### src/rtl/id_ex_stage_pkg.sv
// id_ex_stage_pkg: default widths, reset PC and ALU opcode encoding shared by the ID/EX stage.
package id_ex_stage_pkg;
  localparam int XLEN_DEF = 32;
  localparam int REG_AW_DEF = 5;
  localparam logic [31:0] RESET_PC_DEF = 32'h0;
  typedef enum logic [3:0] {
    ALU_ADD, ALU_SUB, ALU_SLL, ALU_SLT, ALU_SLTU, ALU_XOR,
    ALU_SRL, ALU_SRA, ALU_OR, ALU_AND, ALU_LUI, ALU_BUF
  } alu_op_e;
endpackage

### src/rtl/operand_fwd_mux.sv
// operand_fwd_mux: picks MEM result, then WB result, then stored data for one source register.
// With FWD_EN=0 the stored data always passes through.
module operand_fwd_mux #(
  parameter int XLEN = 32,
  parameter int REG_AW = 5,
  parameter bit FWD_EN = 1'b1
) (
  input  logic [REG_AW-1:0] idx_i,
  input  logic [XLEN-1:0]   stored_i,
  input  logic [REG_AW-1:0] mem_rd_i,
  input  logic              mem_reg_write_i,
  input  logic [XLEN-1:0]   mem_result_i,
  input  logic [REG_AW-1:0] wb_rd_i,
  input  logic              wb_reg_write_i,
  input  logic [XLEN-1:0]   wb_result_i,
  output logic [XLEN-1:0]   val_o
);
  logic mem_hit, wb_hit;
  assign mem_hit = FWD_EN && mem_reg_write_i && idx_i != '0 && mem_rd_i == idx_i;
  assign wb_hit  = FWD_EN && wb_reg_write_i && idx_i != '0 && wb_rd_i == idx_i;
  assign val_o   = mem_hit ? mem_result_i : wb_hit ? wb_result_i : stored_i;
endmodule

### src/rtl/id_ex_stage.sv
// id_ex_stage: ID/EX pipeline register with load-use detection and MEM/WB operand forwarding.
// OPERAND_FORWARD_EN enables forwarding; without it any RAW against EX/MEM/WB stalls decode.
module id_ex_stage import id_ex_stage_pkg::*; #(
  parameter int XLEN = XLEN_DEF,
  parameter int REG_AW = REG_AW_DEF,
  parameter logic [XLEN-1:0] RESET_PC = XLEN'(RESET_PC_DEF)
) (
  input  logic              clk,
  input  logic              rst_n,
  input  logic              id_valid,
  input  logic [XLEN-1:0]   id_pc,
  input  logic [REG_AW-1:0] id_rs1,
  input  logic [REG_AW-1:0] id_rs2,
  input  logic              id_rs1_used,
  input  logic              id_rs2_used,
  input  logic [XLEN-1:0]   id_rs1_data,
  input  logic [XLEN-1:0]   id_rs2_data,
  input  logic [XLEN-1:0]   id_imm,
  input  logic [REG_AW-1:0] id_rd,
  input  logic [3:0]        id_alu_ctrl,
  input  logic              id_use_imm,
  input  logic              id_use_pc,
  input  logic              id_reg_write,
  input  logic              id_mem_read,
  input  logic              id_mem_write,
  input  logic              mem_stall,
  input  logic              flush,
  input  logic [REG_AW-1:0] mem_rd,
  input  logic              mem_reg_write,
  input  logic [XLEN-1:0]   mem_result,
  input  logic [REG_AW-1:0] wb_rd,
  input  logic              wb_reg_write,
  input  logic [XLEN-1:0]   wb_result,
  output logic              id_stall,
  output logic              ex_valid,
  output logic [XLEN-1:0]   ex_pc,
  output logic [XLEN-1:0]   ex_A,
  output logic [XLEN-1:0]   ex_B,
  output logic [3:0]        ex_alu_ctrl,
  output logic [XLEN-1:0]   ex_store_data,
  output logic [REG_AW-1:0] ex_rd,
  output logic              ex_reg_write,
  output logic              ex_mem_read,
  output logic              ex_mem_write
);
`ifdef OPERAND_FORWARD_EN
  localparam bit FWD_EN = 1'b1;
`else
  localparam bit FWD_EN = 1'b0;
`endif
  logic              valid_q, valid_d, use_imm_q, use_imm_d, use_pc_q, use_pc_d;
  logic              rw_q, rw_d, mr_q, mr_d, mw_q, mw_d;
  logic [XLEN-1:0]   pc_q, pc_d, d1_q, d1_d, d2_q, d2_d, imm_q, imm_d;
  logic [REG_AW-1:0] rs1_q, rs1_d, rs2_q, rs2_d, rd_q, rd_d;
  logic [3:0]        alu_q, alu_d;
  logic [XLEN-1:0]   fwd1, fwd2;
  logic              hz1, hz2, haz_stall, hold, bubble;
  function automatic logic hit(input logic [REG_AW-1:0] idx, input logic [REG_AW-1:0] rd,
                               input logic we);
    return we && idx != '0 && idx == rd;
  endfunction
  assign hz1 = id_valid && id_rs1_used && hit(id_rs1, rd_q, valid_q && rw_q);
  assign hz2 = id_valid && id_rs2_used && hit(id_rs2, rd_q, valid_q && rw_q);
`ifdef OPERAND_FORWARD_EN
  assign haz_stall = (hz1 || hz2) && mr_q;
`else
  assign haz_stall = hz1 || hz2 || (id_valid &&
    ((id_rs1_used && (hit(id_rs1, mem_rd, mem_reg_write) || hit(id_rs1, wb_rd, wb_reg_write))) ||
     (id_rs2_used && (hit(id_rs2, mem_rd, mem_reg_write) || hit(id_rs2, wb_rd, wb_reg_write)))));
`endif
  assign id_stall = !flush && (haz_stall || mem_stall);
  assign hold     = !flush && mem_stall;
  assign bubble   = flush || (!mem_stall && (haz_stall || !id_valid));
  // a held source grabs the WB result so it survives that instruction retiring
  always_comb begin
    valid_d = valid_q; pc_d = pc_q; rs1_d = rs1_q; rs2_d = rs2_q; imm_d = imm_q;
    rd_d = rd_q; alu_d = alu_q; use_imm_d = use_imm_q; use_pc_d = use_pc_q;
    rw_d = rw_q; mr_d = mr_q; mw_d = mw_q;
    d1_d = hold && hit(rs1_q, wb_rd, wb_reg_write) ? wb_result : d1_q;
    d2_d = hold && hit(rs2_q, wb_rd, wb_reg_write) ? wb_result : d2_q;
    if (bubble) begin
      valid_d = 1'b0; pc_d = RESET_PC; rs1_d = '0; rs2_d = '0; d1_d = '0; d2_d = '0;
      imm_d = '0; rd_d = '0; alu_d = ALU_ADD; use_imm_d = 1'b0; use_pc_d = 1'b0;
      rw_d = 1'b0; mr_d = 1'b0; mw_d = 1'b0;
    end else if (!hold) begin
      valid_d = 1'b1; pc_d = id_pc; rs1_d = id_rs1; rs2_d = id_rs2; d1_d = id_rs1_data;
      d2_d = id_rs2_data; imm_d = id_imm; rd_d = id_rd; alu_d = id_alu_ctrl;
      use_imm_d = id_use_imm; use_pc_d = id_use_pc;
      rw_d = id_reg_write; mr_d = id_mem_read; mw_d = id_mem_write;
    end
  end
  always_ff @(posedge clk or negedge rst_n) begin
    if (!rst_n) begin
      valid_q <= 1'b0; pc_q <= RESET_PC; rs1_q <= '0; rs2_q <= '0; d1_q <= '0; d2_q <= '0;
      imm_q <= '0; rd_q <= '0; alu_q <= ALU_ADD; use_imm_q <= 1'b0; use_pc_q <= 1'b0;
      rw_q <= 1'b0; mr_q <= 1'b0; mw_q <= 1'b0;
    end else begin
      valid_q <= valid_d; pc_q <= pc_d; rs1_q <= rs1_d; rs2_q <= rs2_d; d1_q <= d1_d;
      d2_q <= d2_d; imm_q <= imm_d; rd_q <= rd_d; alu_q <= alu_d; use_imm_q <= use_imm_d;
      use_pc_q <= use_pc_d; rw_q <= rw_d; mr_q <= mr_d; mw_q <= mw_d;
    end
  end
  operand_fwd_mux #(.XLEN(XLEN), .REG_AW(REG_AW), .FWD_EN(FWD_EN)) u_fwd1 (
    .idx_i(rs1_q), .stored_i(d1_q), .mem_rd_i(mem_rd), .mem_reg_write_i(mem_reg_write),
    .mem_result_i(mem_result), .wb_rd_i(wb_rd), .wb_reg_write_i(wb_reg_write),
    .wb_result_i(wb_result), .val_o(fwd1)
  );
  operand_fwd_mux #(.XLEN(XLEN), .REG_AW(REG_AW), .FWD_EN(FWD_EN)) u_fwd2 (
    .idx_i(rs2_q), .stored_i(d2_q), .mem_rd_i(mem_rd), .mem_reg_write_i(mem_reg_write),
    .mem_result_i(mem_result), .wb_rd_i(wb_rd), .wb_reg_write_i(wb_reg_write),
    .wb_result_i(wb_result), .val_o(fwd2)
  );
  assign ex_valid      = valid_q;
  assign ex_pc         = pc_q;
  assign ex_A          = use_pc_q ? pc_q : fwd1;
  assign ex_B          = use_imm_q ? imm_q : fwd2;
  assign ex_store_data = fwd2;
  assign ex_alu_ctrl   = alu_q;
  assign ex_rd         = rd_q;
  assign ex_reg_write  = rw_q;
  assign ex_mem_read   = mr_q;
  assign ex_mem_write  = mw_q;
endmodule

### config.mk
export PLATFORM = asap7
export DESIGN_NAME = id_ex_stage
export DESIGN_NICKNAME = d
export VERILOG_FILES = /design/src/rtl/id_ex_stage_pkg.sv /design/src/rtl/operand_fwd_mux.sv /design/src/rtl/id_ex_stage.sv
export SDC_FILE = /design/constraint.sdc
export NUM_CORES = 1
export LEC_CHECK = 0
export BUFFER_PORTS_ARGS = -buffer_cell BUFx2_ASAP7_75t_R
export CORE_MARGIN = 3
export CORE_UTILIZATION = 57
export CORNER = BC
export DETAILED_ROUTE_END_ITERATION = 10
export PLACE_DENSITY = 0.88
export SLEW_MARGIN = 20
export SYNTH_ARGS = -nofsm -noshare
export SYNTH_HDL_FRONTEND = slang
export SYNTH_SLANG_ARGS = --single-unit
### constraint.sdc
# times in ps, capacitances in fF
create_clock -name clk -period 660 [get_ports clk]
set_clock_uncertainty 5 [all_clocks]
set_input_delay 132 -clock clk [delete_from_list [all_inputs] [get_ports clk]]
set_output_delay 132 -clock clk [all_outputs]
set_load 5 [all_outputs]
==> impl_metrics.tcl, run 1 <==
set metrics [dict create \
    routed-wl-m3_mm 2.17 \
    post-route-period-util 0.701 \
    slew_viol_final 0 \
    ctsHoldBuffers 0 \
    postCtsSetupRepairBufs 0 \
    start_kind "flip-flop" \
    start_util 0.581 \
    die_w_um 22.2 \
    cts-root-buf "BUFx4" \
    worstSetupPathType "flip-flop to primary output" \
    worst_pin_slew_ps 266 \
    die_h_um 22.2 \
    vias_per_cell 7.94 \
    drcViolationCount 0 \
    powerDensity_mw_per_mm2 4410 \
    dr_total_vias 13500 \
    min_path_type "flip-flop to flip-flop" \
    cts_htree_levels 4 \
    async_flop_share 1.00 \
    overflow 0 \
    outcome "finished, final reports clean" \
    power_frac_seq 0.299 \
    finalSetupViolCount 0 \
    ctsResizeCount 0 \
    regArea_um2 58.0 \
    regToRegSetupSlack_ps 320 \
    synthCells 1174 \
    syn_avg_cell_area_um2 0.128 \
    yosysSeqAreaShare 0.387 \
    fin_crit_ps 462 \
    fp-row-count 59 \
    fmaxAchievable_mhz 2160 \
    drive_gt1_frac 0.390 \
    synth-xor-area-share 0.0416 \
    grt_pass1_vias 12000 \
    netlist_area_um2 150 \
    area_growth_pct 21.0 \
    nNetsFinal 1811 \
    grt_pass1_wl_mm 7.27 \
    core_area_um2 258 \
    synth_ff_type "DFFASRHQNx1" \
    worstPathMaxFanout 37 \
    power_frac_comb 0.281 \
    setup_slack_ps 198 \
    synth_seq_cells 153 \
    swShare 0.358 \
    cellInternalPower_w 0.000514 \
    stdcell_area_um2 182 \
    wire_per_inst_um 2.98 \
    first_pass_iters 6 \
    yosysUniqueCellTypes 30 \
    crit_chain "BUFx6f, NAND2x1, OA21x2, BUFx2" \
    final_util 0.704 \
    numCtsBuffers 17 \
    synth-simple-area-share 0.209 \
    portBuffers 344 \
    cts_tree "done" \
    dieArea_um2 494 \
    finalHoldViolCount 0 \
    cts_sinks 153 \
    clk_path_buf_depth 2 \
    dpl_cell_area_um2 176 \
    slowest_delay_ps 121 \
    hpwl_mm 3.69 \
    m2Wirelength_mm 1.32 \
    arrival_ps 325 \
    wl_m4_mm 1.04 \
    p_sw_w 0.000287 \
    cap_violations 0 \
    yosys_warnings 1 \
    rsz0062_at_grt "false" \
    multi_input_area_um2 74.3 \
    cp_top_family "flip-flops" \
    antenna_left 0 \
    path_clk_slew_ps 16 \
    grt_max_degree 154 \
    cp.required_ps 523 \
    n_fill_cell 1399 \
    slew_headroom 0.169 \
    cp_slowest_cell "DFFASRHQNx1" \
    routed_wl_mm 5.08 \
    synthAdderAreaFrac 0 \
    grt_usage 0.119 \
    pre_cts_slack_ps 202 \
    cp_num_buf_inv 2 \
    final_common_cell "BUFx2" \
    ir_drop_uv 1830 \
    synth_compound_area_frac 0.245 \
    mostFrequentLayoutCells "344 x BUFx2, 185 x AND3x1, 156 x INVx1" \
    p_leak_nw 99.6 \
    gp_congestion 0.599 \
    clk_latency_ps 63 \
    fin_tns_setup_ps 0 \
    power_frac_clock 0.420 \
    endpoint_kind "primary output" \
    num_io_pins 377 \
    synth_comb_area_leader "compound AO/OA/AOI/OAI gates" \
    diodes 0 \
    drtIter0Drc 549 \
]
## power by group through the flow
stage | registers [W] | clock network [W] | logic, W
CTS | 0.000240 | 0.000335 | 0.000224
detailed placement | 0.000245 | 0 | 0.000223
floorplan | 0.000242 | 0 | 0.000156
global route | 0.000241 | 0.000346 | 0.000234
global placement | 0.000245 | 0 | 0.000222
finish | 0.000240 | 0.000336 | 0.000225
## area by class of cell
cell class | instances | area share
clock buffers | 22 | 0.0238
repair buffers | 359 | 0.149
well taps | 118 | 0.0189
clock inverters | 8 | 0.00514
multi-input cells | 735 | 0.409
inverters | 157 | 0.0379
tie cells | 153 | 0.0368
flip-flops and latches | 153 | 0.319
## cells by family after synthesis
kind of cell | count (synthesis)
AO/OA/AOI/OAI | 355
XOR/XNOR | 38
flip-flops | 153
buffers and inverters | 285
other | 1
AND/OR/NAND/NOR | 342
## metal layers
layer	up-vias	GRT usage	part of all wire
M1	4765	-	-
M2	6899	0.229	0.26
M3	1592	0.212	0.43
M4	275	0.0748	0.20
M5	0	0.0754	0.11
M6	0	0	0
M7	-	0	0
## cell usage after synthesis (20+ instances only)
cell,n,area share
AO21x1,69,0.040
INVx1,157,0.046
AO32x1,89,0.069
OA21x2,131,0.089
DFFASRHQNx1,153,0.39
AND4x1,70,0.048
XNOR2x2,20,0.021
AO21x2,59,0.040
NAND2x1,67,0.039
BUFx2,110,0.053
AND3x1,185,0.11
## tightest hold or removal path, delay by kind of cell, from the launching register on
kind            cells  cell delay [ps]
compound gates      1               14
flops               1               39
buf+inv             1                7
## final timing paths
| kind | end | from | cells past startpoint |
|---|---|---|---|
| worst max-delay path | ex_A[21] | use_pc_q | 4 |
| worst min-delay path | imm_q[25] | imm_q[25] | 2 |
| worst max register to register | d2_q[19] | ex_rd[0] | 6 |
| worst min register to register | imm_q[25] | imm_q[25] | 2 |
| max in group asynchronous | d2_q[0] | rst_n | 3 |
| min in group asynchronous | imm_q[9] | rst_n | 1 |
## per-stage QoR
stage	total power [W]	hold WS, ps	std cells
5_1_grt	0.000821	42.0	1705
6_report	0.000801	41.2	1705
2_1_floorplan	0.000398	39.9	1326
3_3_place_gp	0.000466	40.6	1674
3_5_place_dp	0.000468	41.1	1674
4_1_cts	0.000799	41.3	1704
## registers in the layout, indices dropped and copies added, names as in the netlist
register	count
d1_q	32
d2_q	32
ex_alu_ctrl	4
ex_mem_read	1
ex_mem_write	1
ex_pc	32
ex_rd	5
ex_reg_write	1
ex_valid	1
imm_q	32
rs1_q	5
rs2_q	5
use_imm_q	1
use_pc_q	1
Power figures use the tool's default switching activity.
==> inputs of run 2 (changes only) <==
CORE_UTILIZATION = 48   (was 57)
PLACE_DENSITY = 0.79   (was 0.88)
clock period = 379 ps   (was 660 ps; I/O delays follow)
==> impl_metrics.tcl, run 2 (same netlist as run 1, synthesis figures left out) <==
set metrics [dict create \
    slew_headroom 0.293 \
    setup_slack_ps 40.2 \
    worstPathMaxFanout 3 \
    cts-root-buf "BUFx4" \
    dr_total_vias 13600 \
    num_io_pins 377 \
    drcViolationCount 0 \
    fin_hold_ws_ps 11.6 \
    gp_congestion 0.573 \
    crit_start "ex_rd[0]" \
    numCtsBuffers 17 \
    grt_pass1_vias 12000 \
    finalHoldViolCount 0 \
    worst_pin_slew_ps 226 \
    mostFrequentLayoutCells "343 x BUFx2, 185 x AND3x1, 156 x INVx1" \
    powerDensity_mw_per_mm2 7670 \
    fp-row-count 64 \
    cellInternalPower_w 0.000889 \
    start_util 0.493 \
    area_growth_pct 22.2 \
    diodes 0 \
    final_common_cell "BUFx2" \
    hpwl_mm 3.92 \
    final_util 0.603 \
    clk_latency_ps 67 \
    crit_chain "XNOR2x1, OR4x1, OR3x1, OA211x2, AOI21x1, BUFx2" \
    fin_tns_setup_ps 0 \
    ctsHoldBuffers 0 \
    cts_htree_levels 4 \
    die_h_um 23.7 \
    p_sw_w 0.000516 \
    portBuffers 344 \
    clk_path_buf_depth 2 \
    dieArea_um2 561 \
    start_kind "flip-flop" \
    wire_per_inst_um 3.00 \
    cp.required_ps 298 \
    grt_pass1_wl_mm 7.40 \
    cts_sinks 153 \
    arrival_ps 258 \
    slew_viol_final 0 \
    grt_usage 0.107 \
    ir_drop_uv 3690 \
    fin_crit_ps 339 \
    die_w_um 23.7 \
    drive_gt1_frac 0.397 \
    drtIter0Drc 495 \
    postCtsSetupRepairBufs 0 \
    cts_tree "done" \
    min_path_type "input pin to asynchronous set/reset pin" \
    power_frac_seq 0.295 \
    rsz0062_at_grt "false" \
    ctsResizeCount 0 \
    worstSetupPathType "flip-flop to primary output" \
    regToRegSetupSlack_ps 55 \
    fmaxAchievable_mhz 2950 \
    cp_slowest_cell "DFFASRHQNx1" \
    routed_wl_mm 5.20 \
    outcome "finished, final reports clean" \
    power_frac_comb 0.284 \
    vias_per_cell 7.84 \
    antenna_left 0 \
    path_clk_slew_ps 13 \
    reg2reg_depth 6 \
    cap_violations 0 \
    p_leak_nw 101 \
    endpoint_kind "primary output" \
    pre_cts_slack_ps 56.8 \
    nNetsFinal 1828 \
    finalPower_w 0.00141 \
    crit_path_end "id_stall" \
    r2r_start "ex_rd[0]" \
    slowest_delay_ps 57 \
    swShare 0.367 \
    power_frac_clock 0.421 \
    post-route-period-util 0.894 \
    grt_max_degree 85 \
    core_area_um2 304 \
    overflow 0 \
    finalSetupViolCount 0 \
    first_pass_iters 4 \
    timing.rr.end "d2_q[22]" \
]
## run 2: metrics by stage
| stage | area, µm² | instances |
|---|---|---|
| finish | 183 | 1734 |
| global route | 183 | 1734 |
| CTS | 183 | 1734 |
| detailed placement | 178 | 1702 |
| global placement | 178 | 1702 |
| floorplan | 157 | 1326 |
## run 2: worst max-delay path: cells and delay by family, from the launching register on
family | cells | cell delay (ps)
AO/OA/AOI/OAI | 2 | 41
XOR/XNOR | 1 | 21
buffers and inverters | 1 | 21
flip-flops | 1 | 57
AND/OR/NAND/NOR | 2 | 48
## run 2: layout make-up
cell class	instances	area, µm²
Inverter	157	6.88
Fill cell	1686	121
Tie cell	153	6.69
Timing Repair Buffer	376	28.5
Tap cell	128	3.73
Multi-Input combinational cell	735	74.3
Clock inverter	11	1.05
Sequential cell	153	58.0
Clock buffer	21	4.13
## run 2: how the worst min path moves through the flow
stage                    from         to  slack [ps]  cells past startpoint
floorplan           imm_q[25]  imm_q[25]          40                      2
global placement     imm_q[2]   imm_q[2]          41                      2
detailed placement  imm_q[16]  imm_q[16]          41                      2
CTS                     rst_n  ex_pc[19]          19                      1
global route            rst_n  ex_pc[19]          12                      1
finish                  rst_n  ex_pc[19]          12                      1
## run 2: routing by layer
| layer | routed length (µm) | track usage | part of all wire |
|---|---|---|---|
| M7 | 0 | 0 | 0 |
| M3 | 2190 | 0.190 | 0.42 |
| M5 | 526 | 0.0646 | 0.10 |
| M4 | 977 | 0.0745 | 0.19 |
| M2 | 1510 | 0.204 | 0.29 |
| M6 | 0 | 0 | 0 |
## run 2: power by group through the flow
stage | Combinational, W | Clock [W] | Sequential [W]
floorplan | 0.000271 | 0 | 0.000421
global placement | 0.000396 | 0 | 0.000423
detailed placement | 0.000398 | 0 | 0.000423
CTS | 0.000399 | 0.000592 | 0.000414
global route | 0.000415 | 0.000613 | 0.000415
finish | 0.000399 | 0.000592 | 0.000414
==> inputs of run 3 (changes only) <==
==> constraint.sdc (replaced) <==
# times in ps, capacitances in fF
create_clock -name clk -period 379 [get_ports clk]
set_clock_uncertainty 5 [all_clocks]
set_input_delay 37.9 -clock clk [delete_from_list [all_inputs] [get_ports clk]]
set_output_delay 37.9 -clock clk [all_outputs]
set_load 5 [all_outputs]
==> impl_metrics.tcl, run 3 (same netlist as run 1, synthesis figures left out) <==
set metrics [dict create \
    numCtsBuffers 17 \
    slew_headroom 0.399 \
    worstHoldPathCells 4 \
    grt_pass1_wl_mm 7.57 \
    clk_latency_ps 64 \
    cap_violations 0 \
    area_growth_pct 26.7 \
    min_path_type "input pin to flip-flop" \
    overflow 0 \
    drtIter0Drc 474 \
    worstSetupPathType "flip-flop to primary output" \
    grt_max_degree 76 \
    portBuffers 344 \
    fmaxAchievable_mhz 2960 \
    clk_path_buf_depth 2 \
    routed_wl_mm 5.31 \
    arrival_ps 295 \
    gp_congestion 0.572 \
    finalHoldViolCount 0 \
    wl_m4_um 991 \
    drcViolationCount 0 \
    diodes 0 \
    ir_drop_uv 2850 \
    post-route-period-util 0.891 \
    num_io_pins 377 \
    cts_sinks 153 \
    cts_tree "done" \
    slew_viol_final 0 \
    fin_hold_ws_ps 2.95 \
    antenna_left 0 \
    start_kind "flip-flop" \
    finalSetupViolCount 0 \
    fin_crit_ps 338 \
    vias_per_cell 7.68 \
    worstPathMaxFanout 30 \
    dieArea_um2 561 \
    rsz0062_at_grt "false" \
    final_common_cell "BUFx2" \
    worst_pin_slew_ps 192 \
    path_clk_slew_ps 14 \
    p_leak_nw 105 \
    grt_usage 0.109 \
    die_w_um 23.7 \
    mostFrequentLayoutCells "444 x BUFx2, 185 x AND3x1, 156 x INVx1" \
    nNetsFinal 1923 \
    fin_tns_setup_ps 0 \
    hpwl_mm 3.87 \
    cp.required_ps 336 \
    outcome "finished, final reports clean" \
    drive_gt1_frac 0.431 \
    fp-row-count 64 \
    endpoint_kind "primary output" \
    powerDensity_mw_per_mm2 7520 \
    dr_total_vias 14000 \
    reg2reg_depth 6 \
    grt_pass1_vias 12400 \
    cts_htree_levels 4 \
    core_area_um2 304 \
    first_pass_iters 6 \
    wire_per_inst_um 2.91 \
    m2Wirelength_mm 1.54 \
    ctsResizeCount 0 \
    finalPower_w 0.00143 \
    die_h_um 23.7 \
    start_util 0.493 \
    cts-root-buf "BUFx4" \
    routed-wl-m3_mm 2.26 \
]
==> run 3: where the power goes <==
group | internal [W] | switching, W | leakage, nW
logic | 0.000183 | 0.000239 | 84.8
clock network | 0.000339 | 0.000254 | 4.73
registers | 0.000399 | 0.0000150 | 15.8
total | 0.000922 | 0.000508 | 105
==> run 3: what timing repair did <==
| item | in CTS | in global routing |
|---|---|---|
| endpoints found under the hold margin | 116 | 15 |
| hold buffers | 84 | 15 |
| setup buffers | 0 | 0 |
| endpoints found under the setup margin | 0 | 0 |
==> run 3: final cells by class <==
cell class	count	area, µm²
multi-input cells	735	74.3
repair buffers	471	35.3
clock inverters	9	0.729
flip-flops and latches	153	58.0
inverters	157	6.88
tie cells	153	6.69
well taps	128	3.73
clock buffers	23	4.45
fillers	1635	114
==> run 3: metrics by stage <==
stage                      util  instances  worst slack [ps]  instance area, µm²
after global routing      0.625       1829              31.2                 190
final                     0.625       1829              41.5                 190
after floorplan               -       1326               127                 157
after global placement    0.584       1698              98.5                 178
after CTS                 0.622       1814              41.8                 189
after detailed placement  0.584       1698              93.3                 178
==> run 3: per-layer routing <==
metal / track usage / vias up / share of wire
M7: 0 / - / 0
M6: 0 / 0 / 0
M5: 0.0664 / 2 / 0.097
M4: 0.0728 / 267 / 0.19
M3: 0.191 / 1430 / 0.43
M2: 0.211 / 7356 / 0.29
M1: - / 4992 / -
==> run 3: final timing paths <==
path	from	endpoint	slack [ps]
worst max-delay path	ex_rd[0]	id_stall	41
worst min-delay path	wb_result[14]	d2_q[14]	3
worst max register to register	ex_rd[0]	d2_q[27]	65
worst min register to register	imm_q[5]	imm_q[5]	41
max in group asynchronous	rst_n	d1_q[6]	260
min in group asynchronous	rst_n	ex_pc[19]	8
==> run 3: worst max-delay path: stages, from the launching register on <==
cell and delay (ps):
DFFASRHQNx1 58, XNOR2x1 22, OR4x1 27, OR3x1 20
OA211x2 56, AOI21x1 17, BUFx2 24
